[src/rtl/unified_mem_arb_pkg.sv]
// Shared types and constants for the unified memory arbiter.
//   arb_state_t : arbiter FSM state (IDLE / BUSY)
//   owner_t     : which requester owns the outstanding access
//   DEF_MEM_LAT : default issue-to-data latency of the memory macro
//   LAT_CNT_W   : width of the latency counter (covers MEM_LAT 1..15)
//   sat_inc16   : saturating 16-bit increment for the wait counters
package unified_mem_arb_pkg;

    typedef enum logic {
        IDLE = 1'b0,
        BUSY = 1'b1
    } arb_state_t;

    typedef enum logic [1:0] {
        OWN_NONE = 2'd0,
        OWN_IF   = 2'd1,
        OWN_DM   = 2'd2
    } owner_t;

    localparam int DEF_MEM_LAT = 2;
    localparam int LAT_CNT_W   = 4;

    function automatic logic [15:0] sat_inc16(input logic [15:0] v);
        return (v == 16'hFFFF) ? v : v + 16'd1;
    endfunction

endpackage

[src/rtl/unified_mem_arb_if.sv]
// Bus bundle between the cpu pipeline, the arbiter and the memory macro.
//   Fetch side : if_req/if_addr in, if_gnt/if_rvalid/if_rdata out
//   Data side  : dm_req/dm_we/dm_addr/dm_wdata in, dm_gnt/dm_rvalid/dm_rdata out
//   Memory side: mem_en/mem_we/mem_addr/mem_wdata out, mem_rdata in
//   stall      : pipeline freeze
// modport slave  : the arbiter's view
// modport master : the environment's view (pipeline + memory macro)
// A requester keeps req and its payload stable while its access is
// outstanding. In its rvalid cycle the pipeline is released, so req and the
// payload already describe the requester's next access (or req is low); a
// req still high in that cycle is taken as a new request.
interface unified_mem_arb_if #(
    parameter int ADDR_W = 16,
    parameter int DATA_W = 16
);
    logic              if_req;
    logic [ADDR_W-1:0] if_addr;
    logic              if_gnt;
    logic              if_rvalid;
    logic [DATA_W-1:0] if_rdata;

    logic              dm_req;
    logic              dm_we;
    logic [ADDR_W-1:0] dm_addr;
    logic [DATA_W-1:0] dm_wdata;
    logic              dm_gnt;
    logic              dm_rvalid;
    logic [DATA_W-1:0] dm_rdata;

    logic              mem_en;
    logic              mem_we;
    logic [ADDR_W-1:0] mem_addr;
    logic [DATA_W-1:0] mem_wdata;
    logic [DATA_W-1:0] mem_rdata;

    logic              stall;

    modport slave (
        input  if_req, if_addr,
        input  dm_req, dm_we, dm_addr, dm_wdata,
        input  mem_rdata,
        output if_gnt, if_rvalid, if_rdata,
        output dm_gnt, dm_rvalid, dm_rdata,
        output mem_en, mem_we, mem_addr, mem_wdata,
        output stall
    );

    modport master (
        output if_req, if_addr,
        output dm_req, dm_we, dm_addr, dm_wdata,
        output mem_rdata,
        input  if_gnt, if_rvalid, if_rdata,
        input  dm_gnt, dm_rvalid, dm_rdata,
        input  mem_en, mem_we, mem_addr, mem_wdata,
        input  stall
    );
endinterface

[src/rtl/unified_mem_arb_mem_lat_timer.sv]
// mem_lat_timer: counts the cycles of the outstanding memory access.
//   clk, rst_n : clock, asynchronous active-low reset (count -> 0)
//   load       : access issued this cycle; count restarts at 0
//   run        : an access is outstanding; count advances until done
//   done       : count == MEM_LAT-1, i.e. this is the completion cycle
module mem_lat_timer
    import unified_mem_arb_pkg::*;
#(
    parameter int MEM_LAT = DEF_MEM_LAT
) (
    input  logic clk,
    input  logic rst_n,
    input  logic load,
    input  logic run,
    output logic done
);
    localparam logic [LAT_CNT_W-1:0] LAST = LAT_CNT_W'(MEM_LAT - 1);

    logic [LAT_CNT_W-1:0] count_q, count_d;

    assign done = (count_q == LAST);

    always_comb begin
        count_d = count_q;
        if (load) begin
            count_d = '0;
        end else if (run && !done) begin
            count_d = count_q + 1'b1;
        end
    end

    always_ff @(posedge clk or negedge rst_n) begin
        if (!rst_n) count_q <= '0;
        else        count_q <= count_d;
    end
endmodule

[src/rtl/unified_mem_arb.sv]
// unified_mem_arb: shares one single-ported memory between IF-stage fetch
// and MEM-stage load/store. Data beats fetch (the MEM-stage instruction is
// older). One access is outstanding at a time; the next one may issue in the
// completion cycle of the current one, giving one access per MEM_LAT cycles.
//   clk, rst_n  : clock, asynchronous active-low reset
//   bus         : unified_mem_arb_if.slave (fetch, data, memory, stall)
//   perf_if_wait, perf_dm_wait : saturating wait-cycle counters, present
//                 only when UMA_PERF_CNT_EN is defined
// Parameters: ADDR_W, DATA_W, MEM_LAT (legal 1..15).
module unified_mem_arb
    import unified_mem_arb_pkg::*;
#(
    parameter int ADDR_W  = 16,
    parameter int DATA_W  = 16,
    parameter int MEM_LAT = DEF_MEM_LAT
) (
    input  logic clk,
    input  logic rst_n,
    unified_mem_arb_if.slave bus
`ifdef UMA_PERF_CNT_EN
    ,
    output logic [15:0] perf_if_wait,
    output logic [15:0] perf_dm_wait
`endif
);
    arb_state_t state_q, state_d;
    owner_t     owner_q, owner_d;

    logic lat_done;
    logic complete;
    logic issue_slot;
    logic grant_dm;
    logic grant_if;
    logic issue;
    logic if_rvalid;
    logic dm_rvalid;

    mem_lat_timer #(.MEM_LAT(MEM_LAT)) u_timer (
        .clk   (clk),
        .rst_n (rst_n),
        .load  (issue),
        .run   (state_q == BUSY),
        .done  (lat_done)
    );

    // Arbitration and next state. Issue is gated by rst_n so that nothing
    // leaves the block while reset is held, even with requests pending.
    always_comb begin
        complete   = (state_q == BUSY) && lat_done;
        issue_slot = rst_n && ((state_q == IDLE) || complete);
        grant_dm   = issue_slot && bus.dm_req;
        grant_if   = issue_slot && bus.if_req && !bus.dm_req;
        issue      = grant_dm || grant_if;

        state_d = state_q;
        owner_d = owner_q;
        if (issue) begin
            state_d = BUSY;
            owner_d = grant_dm ? OWN_DM : OWN_IF;
        end else if (complete) begin
            state_d = IDLE;
            owner_d = OWN_NONE;
        end
    end

    always_ff @(posedge clk or negedge rst_n) begin
        if (!rst_n) begin
            state_q <= IDLE;
            owner_q <= OWN_NONE;
        end else begin
            state_q <= state_d;
            owner_q <= owner_d;
        end
    end

    // Memory strobe and payload follow the decision combinationally and are
    // held at 0 outside issue cycles. Read data is passed through only in the
    // owner's completion cycle.
    always_comb begin
        if_rvalid = complete && (owner_q == OWN_IF);
        dm_rvalid = complete && (owner_q == OWN_DM);

        bus.if_gnt    = grant_if;
        bus.dm_gnt    = grant_dm;
        bus.mem_en    = issue;
        bus.mem_we    = grant_dm && bus.dm_we;
        bus.mem_addr  = '0;
        bus.mem_wdata = '0;
        if (grant_dm) begin
            bus.mem_addr  = bus.dm_addr;
            bus.mem_wdata = bus.dm_wdata;
        end else if (grant_if) begin
            bus.mem_addr  = bus.if_addr;
        end

        bus.if_rvalid = if_rvalid;
        bus.dm_rvalid = dm_rvalid;
        bus.if_rdata  = if_rvalid ? bus.mem_rdata : '0;
        bus.dm_rdata  = dm_rvalid ? bus.mem_rdata : '0;

        // Released in the completion cycle so the pipeline advances with
        // the returning data.
        bus.stall = rst_n && ((bus.if_req && !if_rvalid) ||
                              (bus.dm_req && !dm_rvalid));
    end

`ifdef UMA_PERF_CNT_EN
    logic [15:0] perf_if_wait_q, perf_if_wait_d;
    logic [15:0] perf_dm_wait_q, perf_dm_wait_d;

    always_comb begin
        perf_if_wait_d = perf_if_wait_q;
        perf_dm_wait_d = perf_dm_wait_q;
        if (bus.if_req && !if_rvalid) perf_if_wait_d = sat_inc16(perf_if_wait_q);
        if (bus.dm_req && !dm_rvalid) perf_dm_wait_d = sat_inc16(perf_dm_wait_q);
    end

    always_ff @(posedge clk or negedge rst_n) begin
        if (!rst_n) begin
            perf_if_wait_q <= '0;
            perf_dm_wait_q <= '0;
        end else begin
            perf_if_wait_q <= perf_if_wait_d;
            perf_dm_wait_q <= perf_dm_wait_d;
        end
    end

    assign perf_if_wait = perf_if_wait_q;
    assign perf_dm_wait = perf_dm_wait_q;
`endif
endmodule

[src/flat_wrapper.sv]
// flat-port wrapper written by rule: the top's interface ports become plain ports
module unified_mem_arb_flat import unified_mem_arb_pkg::*;
#(
    parameter int ADDR_W  = 16,
    parameter int DATA_W  = 16,
    parameter int MEM_LAT = DEF_MEM_LAT
)
  (clk, rst_n, bus_if_req, bus_if_addr, bus_dm_req, bus_dm_we, bus_dm_addr, bus_dm_wdata, bus_mem_rdata, bus_if_gnt, bus_if_rvalid, bus_if_rdata, bus_dm_gnt, bus_dm_rvalid, bus_dm_rdata, bus_mem_en, bus_mem_we, bus_mem_addr, bus_mem_wdata, bus_stall);
  unified_mem_arb_if #(.ADDR_W(ADDR_W), .DATA_W(DATA_W)) bus_i ();
  input  logic clk;
  input  logic rst_n;
  input wire logic [$bits(bus_i.if_req)-1:0] bus_if_req;
  input wire logic [$bits(bus_i.if_addr)-1:0] bus_if_addr;
  input wire logic [$bits(bus_i.dm_req)-1:0] bus_dm_req;
  input wire logic [$bits(bus_i.dm_we)-1:0] bus_dm_we;
  input wire logic [$bits(bus_i.dm_addr)-1:0] bus_dm_addr;
  input wire logic [$bits(bus_i.dm_wdata)-1:0] bus_dm_wdata;
  input wire logic [$bits(bus_i.mem_rdata)-1:0] bus_mem_rdata;
  output wire logic [$bits(bus_i.if_gnt)-1:0] bus_if_gnt;
  output wire logic [$bits(bus_i.if_rvalid)-1:0] bus_if_rvalid;
  output wire logic [$bits(bus_i.if_rdata)-1:0] bus_if_rdata;
  output wire logic [$bits(bus_i.dm_gnt)-1:0] bus_dm_gnt;
  output wire logic [$bits(bus_i.dm_rvalid)-1:0] bus_dm_rvalid;
  output wire logic [$bits(bus_i.dm_rdata)-1:0] bus_dm_rdata;
  output wire logic [$bits(bus_i.mem_en)-1:0] bus_mem_en;
  output wire logic [$bits(bus_i.mem_we)-1:0] bus_mem_we;
  output wire logic [$bits(bus_i.mem_addr)-1:0] bus_mem_addr;
  output wire logic [$bits(bus_i.mem_wdata)-1:0] bus_mem_wdata;
  output wire logic [$bits(bus_i.stall)-1:0] bus_stall;
  assign bus_i.if_req = bus_if_req;
  assign bus_i.if_addr = bus_if_addr;
  assign bus_i.dm_req = bus_dm_req;
  assign bus_i.dm_we = bus_dm_we;
  assign bus_i.dm_addr = bus_dm_addr;
  assign bus_i.dm_wdata = bus_dm_wdata;
  assign bus_i.mem_rdata = bus_mem_rdata;
  assign bus_if_gnt = bus_i.if_gnt;
  assign bus_if_rvalid = bus_i.if_rvalid;
  assign bus_if_rdata = bus_i.if_rdata;
  assign bus_dm_gnt = bus_i.dm_gnt;
  assign bus_dm_rvalid = bus_i.dm_rvalid;
  assign bus_dm_rdata = bus_i.dm_rdata;
  assign bus_mem_en = bus_i.mem_en;
  assign bus_mem_we = bus_i.mem_we;
  assign bus_mem_addr = bus_i.mem_addr;
  assign bus_mem_wdata = bus_i.mem_wdata;
  assign bus_stall = bus_i.stall;
  unified_mem_arb #(.ADDR_W(ADDR_W), .DATA_W(DATA_W), .MEM_LAT(MEM_LAT)) u_core (.clk(clk), .rst_n(rst_n), .bus(bus_i));
endmodule
[config.mk]
export PLATFORM = ihp-sg13g2
export DESIGN_NAME = unified_mem_arb_flat
export DESIGN_NICKNAME = d
export VERILOG_FILES = /design/src/rtl/unified_mem_arb_pkg.sv /design/src/rtl/unified_mem_arb_if.sv /design/src/rtl/unified_mem_arb_mem_lat_timer.sv /design/src/rtl/unified_mem_arb.sv /design/src/flat_wrapper.sv
export SDC_FILE = /design/constraint.sdc
export NUM_CORES = 1
export LEC_CHECK = 0
export CAP_MARGIN = 20
export CORE_MARGIN = 17
export CORE_UTILIZATION = 25
export CTS_BUF_LIST = sg13g2_buf_4
export CTS_CLUSTER_DIAMETER = 60
export DETAILED_ROUTE_END_ITERATION = 10
export DONT_BUFFER_PORTS = 1
export HOLD_SLACK_MARGIN = 0.06
export PLACE_DENSITY_LB_ADDON = 0.1
export SLEW_MARGIN = 20
export SYNTH_ARGS = -nofsm -noshare
export SYNTH_HDL_FRONTEND = slang
export SYNTH_SLANG_ARGS = --single-unit
[constraint.sdc]
create_clock -name clk -period 2.7 [get_ports clk]
set_clock_uncertainty 0.05 [all_clocks]
set_input_delay 0.405 -clock clk [delete_from_list [all_inputs] [get_ports clk]]
set_output_delay 0.405 -clock clk [all_outputs]
set_load 0.005 [all_outputs]
# == Yosys cells after proc, flatten, opt, wreduce, memory -nomap -nowiden ==
# Index checks and enable logic that the tools add are counted.
# classes
add_sub_neg,1
n_eq_ne,3
mux,12
n_bitwise,1
reduce_logical,21
# ops
cell,count
16-bit two-way mux,5
1-bit logical AND,12
4-bit two-way mux,2
2-bit two-way mux,3
4-bit by 1-bit adder with 4-bit output (second input constant),1
4-bit by 1-bit == test with 1-bit output (second input constant),1
1-bit logical NOT,4
2-bit nonzero test,2
1-bit logical OR,3
2-bit by 1-bit == test with 1-bit output (second input constant),1
2-bit == test (second input constant),1
1-bit two-way mux,2
1-bit inverter,1
# totals
register_bits,7
inputBits,69

# == Longest topological paths before layout ==
# Gate-level depths: netlist of run 1.
# depth
depth_word,8
mapped_depth,6
mapped_depth_nobuf,4

# == Modules after synthesis ==
# Synthesis of run 1 repeated with hierarchy kept, for this count alone.
# unflattened
hier_cells,157
area_unflattened_um2,1825.2
# modules_own_cells
module,instances,cells_each,area_each_um2,seq_area_each_um2
unified_mem_arb,1,137,1473.3,147.0
mem_lat_timer,1,20,352.0,196.0

# == Least setup slack after synthesis of run 1 ==
# No wires, ideal clock.
# synth_path
path_kind,input-to-output
from,in bus_dm_req
to,out bus_mem_addr[10]
t_arrival_ps,1085
required_time_ps,2245
setup_slack_ps,1160
cell_stages,5
path_buffers,2
path_cell_list,buf_1 nor2b_1 buf_1 a22oi_1 nor2_1
# synth_via
elab_chain_len,4
word_cells_on_any_way,5
# synth_lines
element,line,rtl
from (decl),flat_wrapper.sv:14,input wire logic [$bits(bus_i.dm_req)-1:0] bus_dm_req;
1-bit logical NOT,unified_mem_arb.sv:52,grant_if = issue_slot && bus.if_req && !bus.dm_req;
1-bit logical AND,unified_mem_arb.sv:52,
16-bit two-way mux,unified_mem_arb.sv:92,end else if (grant_if) begin
16-bit two-way mux (*),unified_mem_arb.sv:89,if (grant_dm) begin
to (decl),flat_wrapper.sv:27,output wire logic [$bits(bus_i.mem_addr)-1:0] bus_mem_addr;
# Mark *: on every way between the ends. The rest lies on a longest branch, timed or not.

# == Worst setup path in the final report of run 1 ==
# layout_path
from,reg u_core.u_timer.count_q[3]
to,out bus_mem_wdata[13]
# layout_via
elab_chain_len,6
# layout_lines
element,line,rtl
from (decl),unified_mem_arb_mem_lat_timer.sv:19,"logic [LAT_CNT_W-1:0] count_q, count_d;"
from (signal assigned),unified_mem_arb_mem_lat_timer.sv:34,else count_q <= count_d;
4-bit by 1-bit == test with 1-bit output,unified_mem_arb_mem_lat_timer.sv:21,assign done = (count_q == LAST);
1-bit logical AND,unified_mem_arb.sv:49,complete = (state_q == BUSY) && lat_done;
1-bit logical OR,unified_mem_arb.sv:50,issue_slot = rst_n && ((state_q == IDLE) || complete);
1-bit logical AND,unified_mem_arb.sv:50,
1-bit logical AND,unified_mem_arb.sv:51,grant_dm = issue_slot && bus.dm_req;
16-bit two-way mux,unified_mem_arb.sv:89,
to (decl),flat_wrapper.sv:28,output wire logic [$bits(bus_i.mem_wdata)-1:0] bus_mem_wdata;
# No other way between the ends.

==> out/qor.yml, run 1 <==
status:
  status: "finished, final reports clean"
critical_path:
  crit_top_cell: "buf_1"
  crit_path_cell_trace: "or2_2 > o21ai_1 > and3_1 > buf_1 > buf_1 > and2_1"
  startpoint: "u_core.u_timer.count_q[3]"
  cp_max_fo: 8
  reg2reg_setup_slack_ps: 1570
  critPathMaxStageDelay_ps: 290
  arrival_ps: 1510
  cp_slowest_cell: "o21ai_1"
  startpoint_type: "flop"
  worstPathRequired_ps: 2250
  crit_type: "reg2out"
  r2r-start: "u_core.u_timer.count_q[3]"
  critPathCaptureType: "output port"
synthesis:
  synth_area_leaders: "and2_1 (28%), dfrbpq_1 (21%), a22oi_1 (11%)"
  ys.flop_type: "dfrbpq_1"
  synth-seq-cells: 7
  yosysTopAreaCell: "and2_1"
  synth_area_um2: 1626
  syn_nets: 209
  ys_types: 28
  yosysSeqAreaShare_pct: 21.10
  synth_top_area_share_pct: 27.91
  synthCells: 140
  syn_avg_cell_area_um2: 11.61
  yosysWarnings: 1
clocking:
  path_clk_slew_ps: 40
  cts_resized: 0
  htree_levels: 1
  cts_setup_buffers: 0
  numCtsBuffers: 3
  clock_path_buffers: 2
  clock_latency_ps: 160
  cts_tree: "done"
  cts-root-buf: "buf_4"
  cts_sinks: 7
  holdBufCountCts: 0
layout:
  synthToLayoutAreaGrowth_pct: -0.0001230
  fin_area_um2: 1626
  nets: 216
  drive_gt1_share_pct: 5.479
  instances_no_fill: 146
  diodes: 0
route:
  routed_wl_mm: 5.569
  drc_errors: 0
  via_per_inst: 6.671
  wl_per_cell_um: 38.14
  ant_nets: 0
  num_vias: 974
  firstDrtPassIters: 4
  drt-initial-drc-count: 42
sta:
  min_period_ps: 1967
  drv_fanout: 0
  setup_viol: 0
  slew_headroom_pct: 85.12
  grt_setup_unrepaired: "false"
  setup_tns_ps: 0
  tightestPinTransition_ps: 373.0
  fin_crit_sh_pct: 72.87
  clock.fmax_mhz: 508.3
  setup_ws_ps: 732.6
  finalHoldViolCount: 0
  drv_slew: 0
die:
  io_pins: 140
  dieArea_um2: 13140
  start_util_pct: 26.83
  tap_cells: 0
  die_y_um: 114.6
  die_x_um: 114.6
  num_rows: 20
  coreArea_um2: 6060
flow_run:
  max_cap_violations: 0
pwr:
  p_per_area_nw_per_um2: 267.0
  total_power_uw: 434.0
  p_leak_uw: 0.2787
  ir_drop_mv: 2.497
placement:
  portBuffers: 0
  gp_congestion: 0.6851
  dpl_worst_slack_ps: 895.7
  dp.cells: 142
  place_hpwl_mm: 4.950
  dpl_cell_area_um2: 1577
grt:
  grt_pass1_vias: 999
  grtUsageTotal_pct: 5.533
  grt_pass1_wl_mm: 7.912
  grt_max_degree: 22
  gr-total-overflow: 0
  antenna_found_initial: 0
worst_hold_path:
  min_from: "u_core.u_timer.count_q[2]"
  min_path_type: "reg2reg"
[state kept, by name, indices dropped and copies added (netlist names)]
name                    flops
u_core.owner_q              2
u_core.state_q              1
u_core.u_timer.count_q      4
[layout by cell type (no fill, tap or decap), types with 2 or more instances in the layout]
cell / netlist / layout
nor2b_1: 3 / 3
and2_1: 50 / 50
a21o_1: 2 / 2
dfrbpq_1: 7 / 7
a21oi_1: 2 / 2
nand2b_1: 3 / 3
inv_1: 4 / 5
nand3_1: 3 / 3
buf_4: 1 / 3
nand2_1: 4 / 4
nor2_1: 17 / 17
buf_1: 4 / 10
o21ai_1: 9 / 9
a22oi_1: 17 / 17
[worst max-delay path, delay by kind of cell, from the launching register on]
| kind | cells | cell delay (ps) |
|---|---|---|
| AND/OR/NAND/NOR | 3 | 530 |
| buffers and inverters | 2 | 330 |
| AO/OA/AOI/OAI | 1 | 290 |
| flip-flops | 1 | 200 |
[power breakdown]
group | internal (uW) | total [uW] | switching, uW
combinational | 69.7 | 173 | 103
sequential | 173 | 192 | 19.0
clock | 41.7 | 69.5 | 27.5
total | 284 | 434 | 150
[final cells by class]
cell class	instances	area (um^2)
fillers	435	4434
multi-input cells	121	1139
flip-flops and latches	7	342.9
repair buffers	10	72.58
clock buffers	3	43.55
inverters	4	21.77
clock inverters	1	5.443
[worst paths after layout]
| path | to | cells after the start |
|---|---|---|
| max in group asynchronous | u_core.u_timer.count_q[2] | 0 |
| worst min-delay path | u_core.u_timer.count_q[2] | 2 |
| worst max register to register | u_core.owner_q[1] | 4 |
| worst max-delay path | bus_mem_wdata[13] | 6 |
| worst min register to register | u_core.u_timer.count_q[2] | 2 |
| min in group asynchronous | u_core.u_timer.count_q[3] | 0 |
[stage by stage]
stage	util [%]	hold WS [ps]
floorplan	-	228.6
global placement	26.02	252.9
detailed placement	26.02	250.5
CTS	26.83	268.9
global route	26.83	265.2
finish	26.83	268.9
[cell usage after synthesis, types with 2 or more instances]
cell type / n
nand2b_1: 3
and2_1: 50
a22oi_1: 17
a21oi_1: 2
inv_1: 4
o21ai_1: 9
dfrbpq_1: 7
nand2_1: 4
nor2b_1: 3
a21o_1: 2
nor2_1: 17
buf_1: 4
nand3_1: 3
[routing by layer]
layer   track usage [%]  routed length, um  up-vias
Metal5                0                  0        -
Metal4                0                 81        0
Metal3            9.430               2858       12
Metal2            13.11               2630      477
Metal1                -                  -      485
[cell families after synthesis]
group,share of synthesized area [%]
simple gates,49.01
compound gates,19.05
buf+inv,8.820
flops,21.10
xor+xnor,0.8932
mux,1.117
(Power assumes the default switching activity.)
==> inputs of run 2 (changes only) <==
Clock period 2.7 ns to 1.61 ns, I/O delays scaled along.
==> run 2 against run 1 <==
Hold slack got worse by 160 ps. Setup slack worse by 630 ps. Final area is 1.3% higher. First-iteration DRC count is 21% lower. Flip-flop and latch count unchanged. Final cell count up 1.4%. Combinational power rose by 76%. Utilization is 0.36 points higher. Sequential power is 68% higher. Non-clock buffer count rose by 2. Critical path type unchanged.
==> out/qor.yml, run 2 (synthesis gave the netlist of run 1 again) <==
status:
  status: "finished, final reports clean"
clocking:
  holdBufCountCts: 0
  numCtsBuffers: 3
  cts_setup_buffers: 0
  clock_latency_ps: 160
  path_clk_slew_ps: 40
  htree_levels: 1
  cts_sinks: 7
  cts-root-buf: "buf_4"
  cts_tree: "done"
  clock_path_buffers: 2
  cts_resized: 0
route:
  drc_errors: 0
  drt-initial-drc-count: 33
  num_vias: 953
  wl_metal4_um: 1
  drt-metal2-wl_mm: 2.730
  firstDrtPassIters: 3
  route.metal3.wl_mm: 2.787
  routed_wl_mm: 5.520
  via_per_inst: 6.439
  ant_nets: 0
  wl_per_cell_um: 37.30
sta:
  slew_headroom_pct: 85.69
  setup_ws_ps: 101.3
  fin_crit_sh_pct: 93.71
  setup_tns_ps: 0
  min_period_ps: 1509
  finalHoldViolCount: 0
  setup_viol: 0
  drv_fanout: 0
  grt_setup_unrepaired: "false"
  drv_slew: 0
  hold_ws_ps: 111.7
  clock.fmax_mhz: 662.8
  tightestPinTransition_ps: 358.8
pwr:
  p_leak_uw: 0.2809
  p_per_area_nw_per_um2: 448.7
  ir_drop_mv: 2.748
  total_power_uw: 739.2
die:
  io_pins: 140
  die_x_um: 114.6
  num_rows: 20
  tap_cells: 0
  start_util_pct: 26.83
  dieArea_um2: 13140
  coreArea_um2: 6060
  die_y_um: 114.6
placement:
  dpl_cell_area_um2: 1591
  dpl_worst_slack_ps: 215.6
  portBuffers: 0
  gp_congestion: 0.6940
  place_hpwl_mm: 4.956
critical_path:
  path_buf_inv: 2
  crit_type: "reg2out"
  reg2regPathDepth: 5
  cp_max_fo: 8
  critical-path-top-delay-family: "simple AND/OR/NAND/NOR gates"
  startpoint: "u_core.state_q"
  critPathCaptureType: "output port"
  r2r-end: "u_core.owner_q[1]"
  crit_path_cell_trace: "inv_2 > or3_2 > nor3_2 > buf_2 > and2_1"
  cp_slowest_cell: "dfrbpq_1"
  startpoint_type: "flop"
  worstPathRequired_ps: 1320
  critPathMaxStageDelay_ps: 270
  reg2reg_setup_slack_ps: 490
  arrival_ps: 1220
  r2r-start: "u_core.u_timer.count_q[2]"
layout:
  nets: 218
  largest_reg_flops: 4
  regArea_um2: 342.9
  synthToLayoutAreaGrowth_pct: 1.340
  regMostFlops: "u_core.u_timer.count_q"
  reg_top3: "u_core.u_timer.count_q (4), u_core.owner_q (2), u_core.state_q (1)"
  diodes: 0
  mostFrequentLayoutCells: "and2_1 (50), a22oi_1 (17), nor2_1 (17)"
  multiInputGateArea_um2: 1139
  layout_commonest_cell: "and2_1"
  fillers: 424
  drive_gt1_share_pct: 8.784
  fin_area_um2: 1647
worst_hold_path:
  min_from: "bus_dm_req"
  holdPathEnd: "u_core.owner_q[0]"
  min_path_cells: 1
  min_path_type: "in2reg"
grt:
  grt_pass1_wl_mm: 7.948
  antenna_found_initial: 0
  grt_pass1_vias: 1033
  gr-total-overflow: 0
  grt_max_degree: 22
  grtUsageTotal_pct: 5.517
flow_run:
  max_cap_violations: 0
==> run 2: cell types whose count changed in the layout (fill, tap and decap cells not counted), sizes merged <==
cell,delta
buf,+2
==> run 2: how the worst max path moves through the flow <==
| stage | to | slack, ps | depth (start not counted) |
|---|---|---|---|
| 6_report | bus_if_rdata[6] | 100 | 5 |
| 5_1_grt | bus_if_rdata[12] | 3 | 5 |
| 4_1_cts | bus_if_rdata[13] | 30 | 5 |
| 3_5_place_dp | bus_if_rdata[13] | 220 | 5 |
| 3_3_place_gp | bus_if_rdata[14] | 260 | 5 |
| 2_1_floorplan | bus_mem_wdata[10] | 330 | 6 |
==> run 2: routing by layer <==
metal | share of wire [%] | track usage (%)
Metal4 | 0.018 | 0
Metal3 | 50 | 9.373
Metal2 | 49 | 13.11
Metal5 | 0 | 0
==> run 2: area by class of cell <==
class / count / share of cell area (%)
multi-input cells: 121 / 69.16
flip-flops and latches: 7 / 20.81
repair buffers: 12 / 5.617
clock buffers: 3 / 2.643
inverters: 4 / 1.432
clock inverters: 1 / 0.3304
==> run 2: through the flow <==
step / instances / util [%]
3_5_place_dp: 144 / 26.26
6_report: 148 / 27.19
4_1_cts: 148 / 27.07
2_1_floorplan: 140 / -
3_3_place_gp: 144 / 26.26
5_1_grt: 148 / 27.19
==> run 2: power by group <==
part           internal [uW]  total (uW)  switching [uW]
clock network           69.9         114            43.7
logic                    125         304             179
registers                290         322            31.7
total                    484         739             254
==> inputs of run 3 (changes only) <==
Settings changed: CAP_MARGIN 20 to unset, CELL_PAD_IN_SITES_DETAIL_PLACEMENT set to 0, CELL_PAD_IN_SITES_GLOBAL_PLACEMENT set to 2.
==> run 3 against run 2 <==
Routed wire length increased by 0.62%. Critical path depth up 1. Sequential power barely moved. Clock power about the same. Critical endpoint is now bus_mem_wdata[10]. Combinational power grew 1%. First-iteration DRC count increased by 79%.
==> out/qor.yml, run 3 (synthesis gave the netlist of run 1 again) <==
grt:
  gr-total-overflow: 0
  antenna_found_initial: 0
  grt_pass1_wl_mm: 7.624
  grt_pass1_vias: 1030
  grt_max_degree: 22
  grtUsageTotal_pct: 5.293
die:
  dieArea_um2: 13140
  tap_cells: 0
  die_y_um: 114.6
  io_pins: 140
  coreArea_um2: 6060
  start_util_pct: 26.83
  die_x_um: 114.6
  num_rows: 20
clocking:
  cts_resized: 0
  cts_tree: "done"
  clock_path_buffers: 2
  holdBufCountCts: 0
  htree_levels: 1
  cts_sinks: 7
  cts_setup_buffers: 0
  cts-root-buf: "buf_4"
  clock_latency_ps: 160
  path_clk_slew_ps: 40
  numCtsBuffers: 3
sta:
  min_period_ps: 1488
  drv_fanout: 0
  drv_slew: 0
  slew_headroom_pct: 86.03
  clock.fmax_mhz: 672.2
  tightestPinTransition_ps: 350.4
  setup_tns_ps: 0
  setup_viol: 0
  finalHoldViolCount: 0
  grt_setup_unrepaired: "false"
  fin_crit_sh_pct: 92.40
critical_path:
  startpoint_type: "flop"
  worstPathRequired_ps: 1320
  reg2regPathDepth: 5
  cp_slowest_cell: "and3_1"
  arrival_ps: 1200
  critPathMaxStageDelay_ps: 220
  crit_path_cell_trace: "or2_2 > o21ai_1 > and3_1 > buf_8 > buf_2 > and2_1"
  crit_type: "reg2out"
  cp_max_fo: 8
  critPathCaptureType: "output port"
route:
  num_vias: 961
  drt-initial-drc-count: 59
  via_per_inst: 6.537
  wl_metal4_um: 42
  route.metal3.wl_mm: 2.883
  routed_wl_mm: 5.554
  firstDrtPassIters: 4
  drc_errors: 0
  drt-metal2-wl_mm: 2.628
  ant_nets: 0
  wl_per_cell_um: 37.78
layout:
  regMostFlops: "u_core.u_timer.count_q"
  fillers: 427
  fin_area_um2: 1657
  synthToLayoutAreaGrowth_pct: 1.898
  multiInputGateArea_um2: 1139
  mostFrequentLayoutCells: "and2_1 (50), a22oi_1 (17), nor2_1 (17)"
  layout_commonest_cell: "and2_1"
  nets: 217
  largest_reg_flops: 4
  diodes: 0
  reg_top3: "u_core.u_timer.count_q (4), u_core.owner_q (2), u_core.state_q (1)"
  drive_gt1_share_pct: 8.844
  regArea_um2: 342.9
flow_run:
  max_cap_violations: 0
placement:
  gp_congestion: 0.6657
  dpl_cell_area_um2: 1602
  portBuffers: 0
  place_hpwl_mm: 4.974
pwr:
  ir_drop_mv: 1.427
  p_leak_uw: 0.2798
  p_per_area_nw_per_um2: 449.4
worst_hold_path:
  min_path_type: "in2async"
status:
  status: "finished, final reports clean"
## run 3: final timing paths
kind	startpoint	end	slack, ps
max in group asynchronous	rst_n	u_core.owner_q[1]	1370
min reg2reg	u_core.u_timer.count_q[2]	u_core.u_timer.count_q[2]	260
max	u_core.u_timer.count_q[3]	bus_mem_wdata[10]	120
min in group clk	bus_dm_req	u_core.owner_q[0]	120
max reg2reg	u_core.u_timer.count_q[3]	u_core.owner_q[1]	600
min	rst_n	u_core.u_timer.count_q[0]	120
## run 3: metal layers
layer   vias up  GRT usage, %  share of wire (%)
Metal2      465         12.01                 47
Metal1      486             -                  -
Metal5        -             0                  0
Metal3       10         9.430                 52
Metal4        0             0               0.76
## run 3: layout make-up
cell class	instances	area share [%]
sequential	7	20.70
clock inverter	1	0.3286
multi-input combinational	121	68.78
clock buffer	3	2.629
inverter	4	1.424
timing repair buffer	11	6.134
## run 3: worst max-delay path, delay by kind of cell, from the launching register on
| family | cells | cell delay, ps |
|---|---|---|
| buffers and inverters | 2 | 220 |
| AO/OA/AOI/OAI | 1 | 130 |
| AND/OR/NAND/NOR | 3 | 490 |
| flip-flops | 1 | 200 |
## run 3: stage by stage
stage / power [uW] / setup slack (ps) / utilization [%] / hold slack (ps) / cells
2_1_floorplan: 573.1 / 329.2 / - / 228.6 / 140
3_3_place_gp: 629.2 / 213.0 / 26.44 / 245.0 / 143
3_5_place_dp: 632.8 / 200.7 / 26.44 / 254.1 / 143
4_1_cts: 748.4 / 17.94 / 27.25 / 117.6 / 147
5_1_grt: 804.2 / 2.499 / 27.34 / 122.1 / 147
6_report: 744.5 / 122.4 / 27.34 / 117.9 / 147
## run 3: power by group
group          internal [uW]  switching, uW
Sequential               290           31.9
Combinational            128            180
Clock                   69.9           44.9
Total                    488            256
